**src/rtl/fetch_ctrl.sv**
```systemverilog
// fetch_ctrl: instruction fetch sequencer with redirect, stall hold and HLT handling.
// Build option FETCH_PERF_CNT_EN adds fetch_wait_cnt, a saturating count of memory wait cycles.
//
// state  | meaning
// -------+--------------------------------------------------------------
// S_IDLE | one-cycle settle after reset, no request
// S_REQ  | fetching from imem_addr; presents captured instruction
// S_HOLD | downstream stalled, current instruction held, no request
// S_HALT | HLT retired; frozen until reset, redirects ignored
module fetch_ctrl (
    input  logic        clk,
    input  logic        rst,
    input  logic        stall,
    input  logic        redirect_valid,
    input  logic [15:0] redirect_addr,
    input  logic        hlt,
    input  logic        imem_ready,
    input  logic [15:0] imem_rdata,
    output logic        imem_req,
    output logic [15:0] imem_addr,
    output logic        instr_valid,
    output logic [15:0] instr,
    output logic [15:0] instr_pc,
    output logic [15:0] pc_plus2,
`ifdef FETCH_PERF_CNT_EN
    output logic [15:0] fetch_wait_cnt,
`endif
    output logic        halted
);

    typedef enum logic [1:0] {
        S_IDLE = 2'd0,
        S_REQ  = 2'd1,
        S_HOLD = 2'd2,
        S_HALT = 2'd3
    } state_t;

    state_t      state_q, state_d;
    logic [15:0] pc_q, pc_d;
    logic [15:0] instr_q, instr_d;
    logic [15:0] instr_pc_q, instr_pc_d;
    logic        instr_valid_q, instr_valid_d;
    logic        halted_q, halted_d;
    logic        capture;
    logic        redirect_take;
    logic        hlt_take;

    always_comb begin
        // A stalled instruction must not be overwritten, so no request is issued under it.
        imem_req      = (state_q == S_REQ) && !(stall && instr_valid_q);
        capture       = imem_req && imem_ready;
        redirect_take = redirect_valid && (state_q != S_HALT);
        hlt_take      = hlt && instr_valid_q && !stall;

        state_d       = state_q;
        pc_d          = pc_q;
        instr_d       = instr_q;
        instr_pc_d    = instr_pc_q;
        instr_valid_d = instr_valid_q;

        if (redirect_take) begin
            pc_d          = redirect_addr & 16'hFFFE;
            instr_valid_d = 1'b0;
            state_d       = S_REQ;
        end else if (hlt_take) begin
            // Any same-cycle fetch is dropped so pc stays on the word after HLT.
            instr_valid_d = 1'b0;
            state_d       = S_HALT;
        end else begin
            case (state_q)
                S_IDLE: begin
                    state_d = S_REQ;
                end
                S_REQ: begin
                    if (capture) begin
                        instr_d       = imem_rdata;
                        instr_pc_d    = pc_q;
                        pc_d          = pc_q + 16'd2;
                        instr_valid_d = 1'b1;
                        state_d       = stall ? S_HOLD : S_REQ;
                    end else if (instr_valid_q && stall) begin
                        state_d = S_HOLD;
                    end else begin
                        instr_valid_d = 1'b0;
                    end
                end
                S_HOLD: begin
                    if (!stall) begin
                        instr_valid_d = 1'b0;
                        state_d       = S_REQ;
                    end
                end
                S_HALT: begin
                    instr_valid_d = 1'b0;
                end
                default: begin
                    state_d = S_IDLE;
                end
            endcase
        end

        halted_d = (state_d == S_HALT);
    end

    always_ff @(posedge clk) begin
        if (rst) begin
            state_q       <= S_IDLE;
            pc_q          <= 16'h0000;
            instr_q       <= 16'h0000;
            instr_pc_q    <= 16'h0000;
            instr_valid_q <= 1'b0;
            halted_q      <= 1'b0;
        end else begin
            state_q       <= state_d;
            pc_q          <= pc_d;
            instr_q       <= instr_d;
            instr_pc_q    <= instr_pc_d;
            instr_valid_q <= instr_valid_d;
            halted_q      <= halted_d;
        end
    end

    assign imem_addr   = pc_q;
    assign instr_valid = instr_valid_q;
    assign instr       = instr_q;
    assign instr_pc    = instr_pc_q;
    assign pc_plus2    = instr_pc_q + 16'd2;
    assign halted      = halted_q;

`ifdef FETCH_PERF_CNT_EN
    logic [15:0] wait_cnt_q, wait_cnt_d;

    always_comb begin
        wait_cnt_d = wait_cnt_q;
        if (imem_req && !imem_ready && (wait_cnt_q != 16'hFFFF)) begin
            wait_cnt_d = wait_cnt_q + 16'd1;
        end
    end

    always_ff @(posedge clk) begin
        if (rst) begin
            wait_cnt_q <= 16'h0000;
        end else begin
            wait_cnt_q <= wait_cnt_d;
        end
    end

    assign fetch_wait_cnt = wait_cnt_q;
`else
    // Wait-cycle counter is not built in this configuration.
`endif

endmodule

```
**config.mk**
```make
export PLATFORM = asap7
export DESIGN_NAME = fetch_ctrl
export DESIGN_NICKNAME = d
export VERILOG_FILES = /design/src/rtl/fetch_ctrl.sv
export SDC_FILE = /design/constraint.sdc
export NUM_CORES = 1
export LEC_CHECK = 0
export BUFFER_PORTS_ARGS = -buffer_cell BUFx2_ASAP7_75t_R
export CELL_PAD_IN_SITES_DETAIL_PLACEMENT = 0
export CELL_PAD_IN_SITES_GLOBAL_PLACEMENT = 1
export CORE_MARGIN = 3
export CORE_UTILIZATION = 39
export CORNER = BC
export CTS_CLUSTER_DIAMETER = 30
export DETAILED_ROUTE_END_ITERATION = 8
export PLACE_DENSITY_LB_ADDON = 0.1
export REMOVE_ABC_BUFFERS = 1
export SLEW_MARGIN = 5
export SYNTH_ARGS = -nofsm -noshare
export SYNTH_HDL_FRONTEND = slang
export SYNTH_SLANG_ARGS = --single-unit
```
**constraint.sdc**
```tcl
# times in ps, capacitances in fF
create_clock -name clk -period 252 [get_ports clk]
set_clock_uncertainty 5 [all_clocks]
set_input_delay 12.6 -clock clk [delete_from_list [all_inputs] [get_ports clk]]
set_output_delay 12.6 -clock clk [all_outputs]
set_load 5 [all_outputs]
```
Word level (Yosys, flattened, before mapping)
Index checks and enable logic that the tools add are counted.
{ "word_totals": {"regBits": 52} }
{ "op_classes": {"add_sub_neg": 2, "n_bitwise": 2, "reduce_logical": 18, "mux": 15, "n_eq_ne": 8} }
{ "ops": {"columns": ["cell", "count"], "rows": [
  ["$mux W16", 4],
  ["$add A16 B2 Y16 const B", 2],
  ["$mux W2", 6],
  ["$reduce_and A3 Y1", 3],
  ["$eq A2 B2 Y1 const B", 3],
  ["$logic_and A1 B1 Y1", 6],
  ["$ne A2 B2 Y1 const B", 3],
  ["$pmux W2 S3", 1],
  ["$reduce_and A4 Y1", 1],
  ["$reduce_bool A2 Y1", 2],
  ["$mux W1", 3],
  ["$ne A3 B3 Y1 const B", 1],
  ["$pmux W1 S3", 1],
  ["$reduce_bool A3 Y1", 1],
  ["$reduce_or A3 Y1", 1],
  ["$eq A2 B1 Y1 const B", 1],
  ["$logic_not A1 Y1", 2],
  ["$logic_not A2 Y1", 1],
  ["$not A1 Y1", 2],
  ["$reduce_or A2 Y1", 1]
]} }

Longest topological paths before layout
Gate-level depths: netlist of run 1.
{ "depth": {"word_depth": 9, "mapped_depth": 7, "depth_no_buf": 5} }

Least setup slack after synthesis of run 1
No wires, ideal clock.
{ "synth_timing": {"path_kind": "reg-to-output", "startpoint": "reg instr_pc_q[1] (netlist: instr_pc[1])", "endpoint": "out pc_plus2[15]", "t_required_ps": 234.4, "stages_incl_launch_ff": 6, "n_path_buf": 0, "slack_ps": 1.2, "arrival_ps": 233.2, "cell_sequence": "DFFHQNx1 > OR5x2 > OR4x2 > OR4x2 > OR4x1 > XNOR2x1"} }
{ "synth_between": {"elab_chain_cells": 1} }
{ "synth_lines": {"columns": ["element", "line", "text"], "rows": [
  ["start: declaration", "41", "logic [15:0] instr_pc_q, instr_pc_d;"],
  ["start signal: assignment", "117", "instr_pc_q <= instr_pc_d;"],
  ["$add A16 B2 Y16", "127", "assign pc_plus2 = instr_pc_q + 16'd2;"],
  ["end: declaration", "24", "output logic [15:0] pc_plus2,"]
]} }
No other way between the ends.

Worst setup path after layout of run 1
{ "layout_timing": {"startpoint": "reg instr_pc_q[2] (netlist: instr_pc[2])", "endpoint": "out pc_plus2[15]"} }
Same word-level chain as after synthesis.

==> out/metrics.sh, run 1 <==
OUTCOME='finished with violations'
VIOLATIONS='negative setup slack'
YS_DOMINANT_REG_CELL='DFFHQNx1_ASAP7_75t_R'
SYNTH_AREA_UM2=38.54
NETSWITCHINGFRACTION_PCT=32.16
CRITPATHKIND='register to output port'
FINAL_LAYOUT_SIZE_SUFFIX_GT1_SHARE_PCT=59.24
PLACED_CELLS=483
CLOCK_BUFFER_COUNT_FROM_CTS=5
POWER_REPORT.INTERNAL_TOTAL_uW=459.0
HOLD_PATH_STARTPOINT='rst'
DIE_AREA_UM2=254.1
DETAILROUTE.VIA_COUNT=3289
GRTUSAGEM4_PCT=3.379
REQUIRED_PS=234
IO_BUFFERS=100
FINALCRITICALPERIOD_PS=278.2
WORST_SETUP_PATH_START_KIND='register'
DRT_DRC_VIOLATIONS_LEFT=0
INSERTION_DELAY_PS=43
SETUP_VIOL_COUNT_FINAL=6
POWER_SWITCHING_uW=217.6
HOLDPATHSTAGES=5
POWERDENSITY_nW_PER_UM2=12790
RR_STARTPOINT='imem_addr[3]'
GRT_START_MAX_NET_PINS=28
FP-ROW-COUNT=35
VDD.IR_DROP.WORST_mV=3.366
POWER_FRAC_COMB_PCT=29.9
WIRELENGTH_UM=1086
SYNTH.TOP_CELLS.BY_COUNT='INVx1_ASAP7_75t_R (55), DFFHQNx1_ASAP7_75t_R (50), OA211x2_ASAP7_75t_R (37)'
CLK_TRANSITION_REPORTED_PATHS_PS=34
ANTENNA_CELLS=0
WORST_SLEW_PIN_SLEW_PS=103.3
GRT_USE_M3_PCT=9.651
SYNTH.AVG_CELL_AREA_UM2=0.1231
STARTPOINT='instr_pc[2]'
GP_CONGESTION=0.5115
DIE_WIDTH_UM=15.94
INITIAL_UTILIZATION_PCT=41.26
YS_TOP_CELLS_BY_AREA='DFFHQNx1_ASAP7_75t_R (38%), OA211x2_ASAP7_75t_R (11%), INVx1_ASAP7_75t_R (6.2%)'
SYNTHESIS.YOSYS.WARNINGS=1
CRIT_FANOUT=4
GRT_FIRST_PASS_WIRELENGTH_UM=1645
SYNTH-SEQ-AREA-SHARE_PCT=37.84
SETUP_CRIT_END_KIND='output port'
FINAL_DESIGN_AREA_NO_FILL_UM2=52.91
MAX_CLOCK_FREQ_MHz=3595
FINAL.FILL_COUNT=556
TRITONCTS_CLOCK_TREE='built'
FINALHOLDWORSTSLACK_PS=1.663
GLOBALROUTE.BUSIESTLAYER='M2'
FINAL_NET_COUNT=508
DETAIL_ROUTE.WL_PER_CELL_UM=2.007
SLEW_MARGIN_REL_PCT=67.71
HPWLAFTERDP_UM=857
POSTROUTEANTENNANETS=0
CRITPATHARRIVALTIME_PS=261
GRT_UTIL_ALL_LAYERS_PCT=5.093
FINAL_HOLD_VIOL_COUNT=0
PLACED_CELL_AREA_UM2=48.10
REGTOREGENDPOINT='imem_addr[15]'
DESIGN.PORTCOUNT=105
SYNTH.LIB_CELLS_USED.DISTINCT=34
NETLIST_INSTANCES=313
WORST-R2R-SETUP-SLACK_PS=29
RR_WORST_DEPTH=5
POST_DRT_VIA_CELL_RATIO=6.079
CORE-AREA_UM2=93.38
DETAIL_ROUTE.ITER0.VIOLATIONS=70
AREA_DELTA_SYNTH_FINAL_PCT=37.31
SYNTH_TOP_CELL_BY_AREA='DFFHQNx1_ASAP7_75t_R'
M2_TRACK_UTILIZATION_FROM_GLOBAL_ROUTING_PCT=9.977
HOLD_END='state_q[0]'
POWER.SHARE.CLOCK_PCT=20.4
RSZ0062_AT_GRT='true'
CTS_NUM_SINKS=50
CTS-ROOT-TO-SINK-BUFFERS=2
TOP_COUNT_CELL_POST_SYNTH='INVx1_ASAP7_75t_R'
SYNTH-ASYNC-RESET-RATIO_PCT=0
DRT-PASS1-ITER-COUNT=3
SEQ_POWER_SHARE_PCT=49.7
SYNTH_TOP_AREA_SHARE_PCT=37.84
HTREE_NUM_LEVELS=2
SYNTH-SEQ-CELLS=50
P_LEAK_nW=36.00
FINALWORSTSETUPSLACK_PS=-26.19
PINS_OVER_SLEW_LIMIT=0
FIN_CELLS=541
PERIOD_SHARE_PCT=110.4
FIRST_GLOBAL_VIAS=3128
MIN_PATH_TYPE='primary input to register'
CLOCK_TREE.ROOT_CELL='BUFx2_ASAP7_75t_R'
MAX-CAP-VIOLATIONS=0
GRT-OVFL-TOTAL=0
DIE_HEIGHT_UM=15.94
## metrics by stage
| step | utilization [%] | setup WS (ps) | setup TNS (ps) | power [mW] |
|---|---|---|---|---|
| 2_1_floorplan | - | -5.472 | -8.618 | 0.4736 |
| 3_3_place_gp | 51.51 | 14.13 | 0 | 0.5320 |
| 3_5_place_dp | 51.51 | 13.66 | 0 | 0.5325 |
| 4_1_cts | 56.49 | -30.39 | -132.8 | 0.6798 |
| 5_1_grt | 56.66 | -35.78 | -149.4 | 0.6993 |
| 6_report | 56.66 | -26.19 | -96.68 | 0.6767 |
## layout make-up
cell class | count | area [um^2] | share of cell area (%)
tie cells | 3 | 0.1312 | 0.2480
inverters | 55 | 2.406 | 4.547
clock buffers | 7 | 0.5103 | 0.9645
multi-input cells | 188 | 20.22 | 38.22
flip-flops and latches | 50 | 14.58 | 27.56
well taps | 70 | 2.041 | 3.858
clock inverters | 1 | 0.07290 | 0.1378
repair buffers | 167 | 12.95 | 24.47
## per-layer routing
| layer | routed length, um | up-vias |
|---|---|---|
| M1 | - | 1365 |
| M2 | 398 | 1682 |
| M3 | 463 | 185 |
| M4 | 149 | 57 |
| M5 | 74 | 0 |
| M6 | 0 | 0 |
| M7 | 0 | - |
## state kept, by name, summed over array words and instances, names as in the netlist
register	flops
halted	1
imem_addr	15
instr	16
instr_pc	15
instr_valid	1
state_q	2
## worst max-delay path by stage
stage | endpoint | slack (ps) | cells after the start
3_5_place_dp | pc_plus2[15] | 14 | 6
4_1_cts | pc_plus2[15] | -30 | 6
6_report | pc_plus2[15] | -26 | 6
3_3_place_gp | pc_plus2[15] | 14 | 6
2_1_floorplan | imem_addr[10] | -5 | 4
5_1_grt | pc_plus2[15] | -36 | 6
## layout by cell type (no fill, tap or decap), types with 2 or more instances in the layout
cell / instances
OR4x1_ASAP7_75t_R: 7
DFFHQNx1_ASAP7_75t_R: 50
TIELOx1_ASAP7_75t_R: 3
AND2x4_ASAP7_75t_R: 2
AO32x1_ASAP7_75t_R: 5
OR2x2_ASAP7_75t_R: 18
OR3x1_ASAP7_75t_R: 12
OR3x4_ASAP7_75t_R: 2
INVx1_ASAP7_75t_R: 55
BUFx6f_ASAP7_75t_R: 6
NAND2x1_ASAP7_75t_R: 20
AND2x2_ASAP7_75t_R: 13
OR4x2_ASAP7_75t_R: 2
AO21x1_ASAP7_75t_R: 7
OA21x2_ASAP7_75t_R: 12
AO22x1_ASAP7_75t_R: 2
OAI21x1_ASAP7_75t_R: 7
OR5x1_ASAP7_75t_R: 3
BUFx2_ASAP7_75t_R: 145
BUFx3_ASAP7_75t_R: 23
NOR2x1_ASAP7_75t_R: 2
AND4x1_ASAP7_75t_R: 3
OA211x2_ASAP7_75t_R: 37
XNOR2x2_ASAP7_75t_R: 12
AO221x1_ASAP7_75t_R: 2
AND3x1_ASAP7_75t_R: 9
XNOR2x1_ASAP7_75t_R: 2
## power by group through the flow
stage / logic, mW / clock network (mW) / registers, mW
global placement: 0.184 / 0 / 0.348
detailed placement: 0.185 / 0 / 0.348
CTS: 0.204 / 0.139 / 0.336
floorplan: 0.125 / 0 / 0.349
finish: 0.202 / 0.138 / 0.336
global route: 0.213 / 0.148 / 0.338
## worst max-delay path, cell delays in order, from the launching register on
cell and delay, ps:
DFFHQNx1_ASAP7_75t_R 43, OR5x2_ASAP7_75t_R 42, OR4x2_ASAP7_75t_R 33, OR4x2_ASAP7_75t_R 37, OR4x1_ASAP7_75t_R 29, XNOR2x1_ASAP7_75t_R 16, BUFx3_ASAP7_75t_R 17
## timing repair
| item | CTS | global route |
|---|---|---|
| hold endpoints to repair | 34 | 3 |
| resized for setup | 20 | 0 |
| setup buffers | 5 | 1 |
| setup endpoints to repair | 6 | 7 |
| pin swaps | 8 | 4 |
| hold buffers | 42 | 3 |
## cell families (layout without fill, tap and decap cells)
kind of cell,Yosys count,in the layout,share of synthesized area (%)
flip-flops,50,50,37.84
AO/OA/AOI/OAI,74,74,21.79
adder cells (fa/ha/maj),1,1,0.3405
other,1,3,0.1135
AND/OR/NAND/NOR,98,98,23.72
buffers and inverters,74,230,9.875
XOR/XNOR,15,15,6.319
No activity file was read; power rests on OpenSTA's default activity.
==> run 2, diff against run 1 <==
Settings changed: CELL_PAD_IN_SITES_DETAIL_PLACEMENT 0 to default, CELL_PAD_IN_SITES_GLOBAL_PLACEMENT 1 to default, CORE_UTILIZATION 39 to 40, PLACE_DENSITY from default to 0.67, PLACE_DENSITY_LB_ADDON 0.1 to default.
==> run 2 against run 1 <==
Net effect: the run still ends with negative setup slack unresolved; worst hold slack got worse by 0.16 ps; non-clock buffer count decreased by 1; register-to-register slack about the same; die area decreased by 1.6%; cell area increased by 0.83%; sequential power about the same; global-route usage increased by 0.059 points; critical path type unchanged; largest cell class unchanged; highest routed layer unchanged.
==> out/metrics.sh, run 2 (same netlist as run 1, synthesis figures left out) <==
SETUP_VIOL_COUNT_FINAL=6  # unchanged
HTREE_NUM_LEVELS=2  # unchanged
HOLD_END='imem_addr[6]'  # was state_q[0]
PERIOD_SHARE_PCT=111.7  # was 110.4%
TIMING.CRITICAL_PATH.MAX_DELAY_FAMILY='simple AND/OR/NAND/NOR gates'  # unchanged
FINAL_NET_COUNT=507  # was 508
RR_STARTPOINT='imem_addr[2]'  # was imem_addr[3]
FINALCRITICALPERIOD_PS=281.4  # was 278.2 ps
ROUTE.M4.WL_UM=153  # was 149 um
GRT_START_MAX_NET_PINS=33  # was 28
CLOCK_TREE.ROOT_CELL='BUFx2_ASAP7_75t_R'  # unchanged
POWER_uW=739.4  # was 676.7 uW
CRITICAL-PATH-TOP-CELL-BY-COUNT='OR4x2_ASAP7_75t_R'  # unchanged
DIE_WIDTH_UM=15.82  # was 15.94 um
HPWLAFTERDP_UM=856.7  # was 857 um
CRITPATHMAXSTAGEDELAY_PS=44  # was 43 ps
CLOCK_BUFFER_COUNT_FROM_CTS=5  # unchanged
CRITPATHKIND='register to output port'  # unchanged
DETAIL_ROUTE.WL_PER_CELL_UM=2.048  # was 2.007 um
FP-ROW-COUNT=35  # unchanged
LAYOUT.CELLS.MOST_COMMON='BUFx2_ASAP7_75t_R'  # unchanged
GP_CONGESTION=0.5113  # was 0.5115
DIE_AREA_UM2=250.1  # was 254.1 um^2
RR_WORST_DEPTH=5  # unchanged
FINALHOLDWORSTSLACK_PS=1.499  # was 1.663 ps
FINALWORSTSETUPSLACK_PS=-29.36  # was -26.19 ps
RSZ0062_AT_GRT='true'  # unchanged
WORST_SLEW_PIN_SLEW_PS=69.58  # was 103.3 ps
WORST-R2R-SETUP-SLACK_PS=30  # was 29 ps
NUMBER_OF_FLIP_FLOPS_IN_THE_LARGEST_REGISTER=16  # unchanged
CLK_TRANSITION_REPORTED_PATHS_PS=37  # was 34 ps
AREA_DELTA_SYNTH_FINAL_PCT=38.44  # was 37.31%
DETAILROUTE.VIA_COUNT=3374  # was 3289
SLOWEST_STAGE='DFFHQNx1_ASAP7_75t_R'  # unchanged
DESIGN.PORTCOUNT=105  # unchanged
CORE-AREA_UM2=92.36  # was 93.38 um^2
OUTCOME='finished with violations'  # unchanged
TRITONCTS_CLOCK_TREE='built'  # unchanged
INSERTION_DELAY_PS=44  # was 43 ps
CTS-ROOT-TO-SINK-BUFFERS=2  # unchanged
GRT_UTIL_ALL_LAYERS_PCT=5.153  # was 5.093%
COMMONEST_NON_FILL_NON_TAP_CELLS_IN_THE_LAYOUT='BUFx2_ASAP7_75t_R (143), INVx1_ASAP7_75t_R (55), DFFHQNx1_ASAP7_75t_R (50)'  # was BUFx2_ASAP7_75t_R (145), INVx1_ASAP7_75t_R (55), DFFHQNx1_ASAP7_75t_R (50)
HOLDPATHSTAGES=4  # was 5
GRT_FIRST_PASS_WIRELENGTH_UM=1669  # was 1645 um
FINAL_HOLD_VIOL_COUNT=0  # unchanged
CRITPATHARRIVALTIME_PS=264  # was 261 ps
IO_BUFFERS=100  # unchanged
SLEW_MARGIN_REL_PCT=78.26  # was 67.71%
WL_M2_UM=415  # was 398 um
MAX_CLOCK_FREQ_MHz=3554  # was 3595 MHz
CTS_NUM_SINKS=50  # unchanged
P_LEAK_nW=36.19  # was 36.00 nW
SETUP_CRIT_END_KIND='output port'  # unchanged
DRT_DRC_VIOLATIONS_LEFT=0  # unchanged
CRITICAL_PATH.N_BUFFERS_INVERTERS=1  # unchanged
DIE_HEIGHT_UM=15.82  # was 15.94 um
REQUIRED_PS=234  # about the same
HOLD_PATH_STARTPOINT='redirect_addr[6]'  # was rst
WORST_SETUP_PATH_START_KIND='register'  # unchanged
INITIAL_UTILIZATION_PCT=41.72  # was 41.26%
DRT-PASS1-ITER-COUNT=2  # was 3
CRIT_FANOUT=4  # unchanged
MAX-CAP-VIOLATIONS=0  # unchanged
VIOLATIONS='negative setup slack'  # unchanged
WIRELENGTH_UM=1106  # was 1086 um
REGTOREGENDPOINT='imem_addr[15]'  # unchanged
PINS_OVER_SLEW_LIMIT=0  # unchanged
POST_DRT_VIA_CELL_RATIO=6.248  # was 6.079
FINAL.FILL_COUNT=465  # was 556
DETAIL_ROUTE.ITER0.VIOLATIONS=90  # was 70
POWERDENSITY_nW_PER_UM2=13860  # was 12790 nW/um^2
POSTROUTEANTENNANETS=0  # unchanged
FINAL_LAYOUT_SIZE_SUFFIX_GT1_SHARE_PCT=59.15  # was 59.24%
MIN_PATH_TYPE='primary input to register'  # unchanged
VDD.IR_DROP.WORST_mV=5.284  # was 3.366 mV
ANTENNA_CELLS=0  # unchanged
FIRST_GLOBAL_VIAS=3159  # was 3128
CRITICAL_PATH.CELL_CHAIN='OR5x2 > OR4x2 > OR4x2 > OR4x1 > XNOR2x1 > BUFx3'  # unchanged
GRT-OVFL-TOTAL=0  # unchanged
WL_M3_UM=454  # was 463 um
## run 2: cell types whose count changed in the layout (fill, tap and decap cells not counted), sizes merged
| cell | change |
|---|---|
| BUF | -2 |
| CKINVDC | +1 |
## run 2: power breakdown
part           total (mW)  internal (mW)  switching (mW)  leakage (nW)
registers           0.337          0.322          0.0152          8.13
clock network       0.200         0.0885           0.112         0.839
logic               0.202         0.0974           0.105          27.2
## run 2: area by class of cell
cell class              count  area (um^2)  area share, %
flip-flops and latches     50        14.58          27.33
inverters                  55        2.406          4.509
tie cells                   3       0.1312         0.2460
clock buffers               6       0.8019          1.503
multi-input cells         188        20.16          37.80
clock inverters             2       0.4228         0.7926
repair buffers            166        12.80          24.00
well taps                  70        2.041          3.826
## run 2: worst register-to-register path: cells and delay by family (launching register included)
family	cells	stage delay (ps)
simple gates	3	115
compound gates	1	18
xor+xnor	1	21
flops	1	55
## run 2: how the worst max path moves through the flow
stage	startpoint	to	slack, ps	cells after the start
floorplan	state_q[0]	imem_addr[10]	-5	4
global placement	instr_pc[4]	pc_plus2[15]	14	6
detailed placement	instr_pc[3]	pc_plus2[15]	13	6
CTS	instr_pc[1]	pc_plus2[15]	-34	6
global route	instr_pc[1]	pc_plus2[15]	-37	6
finish	instr_pc[1]	pc_plus2[15]	-29	6
## run 2: per-stage QoR
step                      util [%]  instances  instance area [um^2]  worst slack (ps)  TNS (ps)
after floorplan                  -        296                 37.22            -5.472    -8.618
after global placement       51.92        482                 47.95             14.42         0
after detailed placement     51.92        482                 47.95             12.97         0
after CTS                    57.82        540                 53.41            -34.06    -157.7
after global routing         57.76        540                 53.35            -36.98    -160.9
final                        57.76        540                 53.35            -29.36    -118.8
## run 2: what timing repair did
action                                  in CTS  in global routing
setup buffers                                5                  1
pin swaps                                    6                  4
hold buffers                                45                  0
hold endpoints to repair                    34                  0
resized for setup                           19                  0
cloned                                       0                  0
endpoints found under the setup margin       6                  7
## run 2: layer usage
layer  GRT usage, %  vias to the layer above  part of all wire [%]
M1                -                     1365                     -
M2            10.87                     1777                    38
M3            9.047                      184                    41
M4            3.233                       48                    14
M5            2.243                        0                   7.5
M6                0                        0                     0
M7                0                        -                     0
==> run 3, diff against run 2 <==
Settings changed: ABC_AREA from default to 1, PLACE_DENSITY 0.67 to 0.66.
==> run 3 against run 2 <==
Net effect: global-route usage barely moved; sequential share of layout area fell by 2.3 points; the run now ends clean; core utilization fell by 0.92 points; setup slack improved by 38 ps; cell area rose by 9.2%; final cell count rose by 9.6%; fmax rose by 15%; sequential power barely moved; non-clock buffer count rose by 19; flip-flop and latch count did not move.
==> out/metrics.sh, run 3 <==
CRITPATHKIND='register to output port'  # unchanged
SYNTH.AVG_CELL_AREA_UM2=0.1246  # was 0.1231 um^2
IO_BUFFERS=100  # unchanged
SYNTH_AREA_UM2=42.49  # was 38.54 um^2
STARTPOINT='instr_pc[1]'  # unchanged
MAX_CLOCK_FREQ_MHz=4102  # was 3554 MHz
FIN_UTIL_PCT=56.84  # was 57.76%
POWER_SWITCHING_uW=239.2  # was 231.8 uW
FINAL_HOLD_VIOL_COUNT=0  # unchanged
FP-ROW-COUNT=37  # was 35
GP_CONGESTION=0.5355  # was 0.5113
SETUP_VIOL_COUNT_FINAL=0  # was 6
POWER.SHARE.CLOCK_PCT=28.0  # was 27.1%
GRT-OVFL-TOTAL=0  # unchanged
SETUP_TNS_PS=0  # was -118.8 ps
CRIT_PATH_TO='pc_plus2[15]'  # unchanged
INITIAL_UTILIZATION_PCT=41.45  # was 41.72%
WORST_SLEW_PIN_SLEW_PS=100.0  # was 69.58 ps
RR_WORST_DEPTH=8  # was 5
CRITPATHMAXSTAGEDELAY_PS=47  # was 44 ps
NUMBER_OF_FLIP_FLOPS_IN_THE_LARGEST_REGISTER=16  # unchanged
DIE_HEIGHT_UM=16.31  # was 15.82 um
FINAL_LAYOUT_SIZE_SUFFIX_GT1_SHARE_PCT=56.95  # was 59.15%
SYNTH_TOP_CELL_BY_AREA='DFFHQNx1_ASAP7_75t_R'  # unchanged
CRIT_FANOUT=5  # was 4
NETLIST_INSTANCES=341  # was 313
FINAL.FILL_COUNT=617  # was 465
WORST-R2R-SETUP-SLACK_PS=22  # was 30 ps
PINS_OVER_SLEW_LIMIT=0  # unchanged
REQUIRED_PS=234  # about the same
GRT_START_MAX_NET_PINS=35  # was 33
SLOWEST_STAGE='DFFHQNx1_ASAP7_75t_R'  # unchanged
SLEW_MARGIN_REL_PCT=68.75  # was 78.26%
RR_STARTPOINT='instr_valid'  # was imem_addr[2]
LAYOUT.CELLS.MOST_COMMON='BUFx2_ASAP7_75t_R'  # unchanged
OUTCOME='finished clean'  # was finished with violations
DETAIL_ROUTE.WL_PER_CELL_UM=1.907  # was 2.048 um
FINAL_NET_COUNT=555  # was 507
DETAILROUTE.VIA_COUNT=3413  # was 3374
DETAIL_ROUTE.ITER0.VIOLATIONS=61  # was 90
POSTROUTEANTENNANETS=0  # unchanged
CRITICAL_PATH.CELL_CHAIN='NOR2x1 > AND3x4 > NAND2x2 > NOR2x2 > NAND2x2 > NOR2x1 > XOR2x2 > BUFx6f'  # was OR5x2 > OR4x2 > OR4x2 > OR4x1 > XNOR2x1 > BUFx3
TIMING.CRITICAL_PATH.MAX_DELAY_FAMILY='simple AND/OR/NAND/NOR gates'  # unchanged
PLACED_CELLS=504  # was 482
TOP_COUNT_CELL_POST_SYNTH='OA21x2_ASAP7_75t_R'  # was INVx1_ASAP7_75t_R
FIRST_GLOBAL_VIAS=3508  # was 3159
RSZ0062_AT_GRT='true'  # unchanged
SYNTH_TOP_AREA_SHARE_PCT=34.32  # was 37.84%
FINALCRITICALPERIOD_PS=243.8  # was 281.4 ps
TRITONCTS_CLOCK_TREE='built'  # unchanged
POWER_REPORT.INTERNAL_TOTAL_uW=539.2  # was 507.5 uW
MAX-CAP-VIOLATIONS=0  # unchanged
GRT_UTIL_ALL_LAYERS_PCT=5.146  # was 5.153%
CORE-AREA_UM2=102.5  # was 92.36 um^2
REGTOREGENDPOINT='imem_addr[13]'  # was imem_addr[15]
CLOCK_TREE.ROOT_CELL='BUFx2_ASAP7_75t_R'  # unchanged
FINALWORSTSETUPSLACK_PS=8.190  # was -29.36 ps
PERIOD_SHARE_PCT=96.75  # was 111.7%
CLOCK_BUFFER_COUNT_FROM_CTS=5  # unchanged
SYNTH.TOP_CELLS.BY_COUNT='OA21x2_ASAP7_75t_R (63), INVx1_ASAP7_75t_R (55), DFFHQNx1_ASAP7_75t_R (50)'  # was INVx1_ASAP7_75t_R (55), DFFHQNx1_ASAP7_75t_R (50), OA211x2_ASAP7_75t_R (37)
HPWLAFTERDP_UM=877  # was 856.7 um
CTS-ROOT-TO-SINK-BUFFERS=2  # unchanged
VDD.IR_DROP.WORST_mV=5.661  # was 5.284 mV
SETUP_CRIT_END_KIND='output port'  # unchanged
INSERTION_DELAY_PS=44  # about the same
DIE_AREA_UM2=265.9  # was 250.1 um^2
SYNTH-ASYNC-RESET-RATIO_PCT=0  # unchanged
FIN_CELLS=592  # was 540
COMMONEST_NON_FILL_NON_TAP_CELLS_IN_THE_LAYOUT='BUFx2_ASAP7_75t_R (178), OA21x2_ASAP7_75t_R (63), INVx1_ASAP7_75t_R (55)'  # was BUFx2_ASAP7_75t_R (143), INVx1_ASAP7_75t_R (55), DFFHQNx1_ASAP7_75t_R (50)
WORST_SETUP_PATH_START_KIND='register'  # unchanged
YS_TOP_CELLS_BY_AREA='DFFHQNx1_ASAP7_75t_R (34%), OA21x2_ASAP7_75t_R (15%), AOI21x1_ASAP7_75t_R (6.0%)'  # was DFFHQNx1_ASAP7_75t_R (38%), OA211x2_ASAP7_75t_R (11%), INVx1_ASAP7_75t_R (6.2%)
NETSWITCHINGFRACTION_PCT=30.73  # was 31.35%
CRITICAL_PATH_CELL_COUNT=8  # was 6
CRITICAL_PATH.N_BUFFERS_INVERTERS=1  # unchanged
CTS_NUM_SINKS=50  # unchanged
SYNTH.LIB_CELLS_USED.DISTINCT=30  # was 34
HTREE_NUM_LEVELS=2  # unchanged
DESIGN.PORTCOUNT=105  # unchanged
CRITPATHARRIVALTIME_PS=226  # was 264 ps
POWERDENSITY_nW_PER_UM2=13360  # was 13860 nW/um^2
MIN_PATH_TYPE='primary input to register'  # unchanged
DIE_WIDTH_UM=16.31  # was 15.82 um
YS_DOMINANT_REG_CELL='DFFHQNx1_ASAP7_75t_R'  # unchanged
SYNTHESIS.YOSYS.WARNINGS=1  # unchanged
DETAILEDPLACE.WORSTSLACK_PS=35.96  # was 12.97 ps
P_LEAK_nW=35.40  # was 36.19 nW
GRT_FIRST_PASS_WIRELENGTH_UM=1741  # was 1669 um
AREA_DELTA_SYNTH_FINAL_PCT=37.13  # was 38.44%
POWER_FRAC_COMB_PCT=28.8  # was 27.4%
DRT-PASS1-ITER-COUNT=2  # unchanged
SYNTH-SEQ-CELLS=50  # unchanged
CLK_TRANSITION_REPORTED_PATHS_PS=37  # about the same
ANTENNA_CELLS=0  # unchanged
SYNTH-SEQ-AREA-SHARE_PCT=34.32  # was 37.84%
SEQ_POWER_SHARE_PCT=43.2  # was 45.5%
DRT_DRC_VIOLATIONS_LEFT=0  # unchanged
WIRELENGTH_UM=1129  # was 1106 um
POST_DRT_VIA_CELL_RATIO=5.765  # was 6.248
-- run 3: cell types whose count changed after synthesis, moves of 8 or more --
cell	delta
XOR2x2_ASAP7_75t_R	+13
OR2x2_ASAP7_75t_R	-18
BUFx2_ASAP7_75t_R	-9
AND2x2_ASAP7_75t_R	-12
OA211x2_ASAP7_75t_R	-35
NOR2x1_ASAP7_75t_R	+22
XNOR2x2_ASAP7_75t_R	-12
OR3x1_ASAP7_75t_R	-12
AOI21x1_ASAP7_75t_R	+21
NAND2x1_ASAP7_75t_R	+8
OA21x2_ASAP7_75t_R	+51
-- run 3: worst min path at each step --
stage                      from             to  depth (start not counted)
6_report                    rst   instr_pc[15]                          4
3_3_place_gp   redirect_addr[3]   imem_addr[3]                          3
2_1_floorplan               rst  imem_addr[10]                          1
3_5_place_dp   redirect_addr[3]   imem_addr[3]                          3
4_1_cts          imem_rdata[13]      instr[13]                          5
5_1_grt           imem_rdata[4]       instr[4]                          5
-- run 3: cells by family (layout without fill, tap and decap cells) --
| kind of cell | count (synthesis) | after routing | share of synthesized area (%) |
|---|---|---|---|
| compound gates | 113 | 113 | 29.62 |
| xor+xnor | 14 | 14 | 5.285 |
| buf+inv | 81 | 256 | 10.64 |
| flops | 50 | 50 | 34.32 |
| other cells | 1 | 3 | 0.1030 |
| simple gates | 82 | 82 | 20.04 |
-- run 3: worst register-to-register path, stage delays in order, from the launching register on --
cell                  delay [ps]
DFFHQNx1_ASAP7_75t_R          59
NOR3x1_ASAP7_75t_R            29
NOR2x2_ASAP7_75t_R            16
NAND2x2_ASAP7_75t_R           10
BUFx3_ASAP7_75t_R             32
AOI21x1_ASAP7_75t_R           37
OAI21x1_ASAP7_75t_R           12
AOI21x1_ASAP7_75t_R           10
BUFx2_ASAP7_75t_R             15
-- run 3: area by class of cell --
cell class / instances / area [um^2] / share of cell area [%]
sequential: 50 / 14.58 / 25.03
multi-input combinational: 209 / 23.62 / 40.54
inverter: 63 / 2.901 / 4.980
timing repair buffer: 185 / 13.72 / 23.55
clock buffer: 8 / 1.152 / 1.977
tap: 74 / 2.158 / 3.704
tie: 3 / 0.1312 / 0.2252
-- run 3: routing by layer --
layer | vias to the layer above | track usage (%) | part of all wire (%) | wire [um]
M1 | 1438 | - | - | -
M6 | 0 | 0 | 0 | 0
M3 | 165 | 9.917 | 45 | 505
M7 | - | 0 | 0 | 0
M2 | 1744 | 9.312 | 34 | 383
M5 | 0 | 3.077 | 9.5 | 107
M4 | 66 | 3.015 | 12 | 133
-- run 3: stage by stage --
step / hold WS (ps) / cell area, um^2 / power (mW)
floorplan: 2.334 / 40.96 / 0.4875
global placement: 24.69 / 50.84 / 0.5436
detailed placement: 25.34 / 50.84 / 0.5447
CTS: 8.912 / 57.81 / 0.7812
global route: 9.033 / 58.26 / 0.7992
finish: 7.957 / 58.26 / 0.7784
-- run 3: power by group through the flow --
stage | Clock (mW) | Sequential (mW) | Combinational (mW)
2_1_floorplan | 0 | 0.347 | 0.141
3_3_place_gp | 0 | 0.347 | 0.196
3_5_place_dp | 0 | 0.347 | 0.197
4_1_cts | 0.220 | 0.336 | 0.225
5_1_grt | 0.226 | 0.337 | 0.235
6_report | 0.218 | 0.336 | 0.224
-- run 3: timing repair --
action	CTS	global route
hold buffers	74	0
setup buffers	3	3
pin swaps	1	4
setup endpoints to repair	6	2
hold endpoints to repair	35	0
resized for setup	2	5
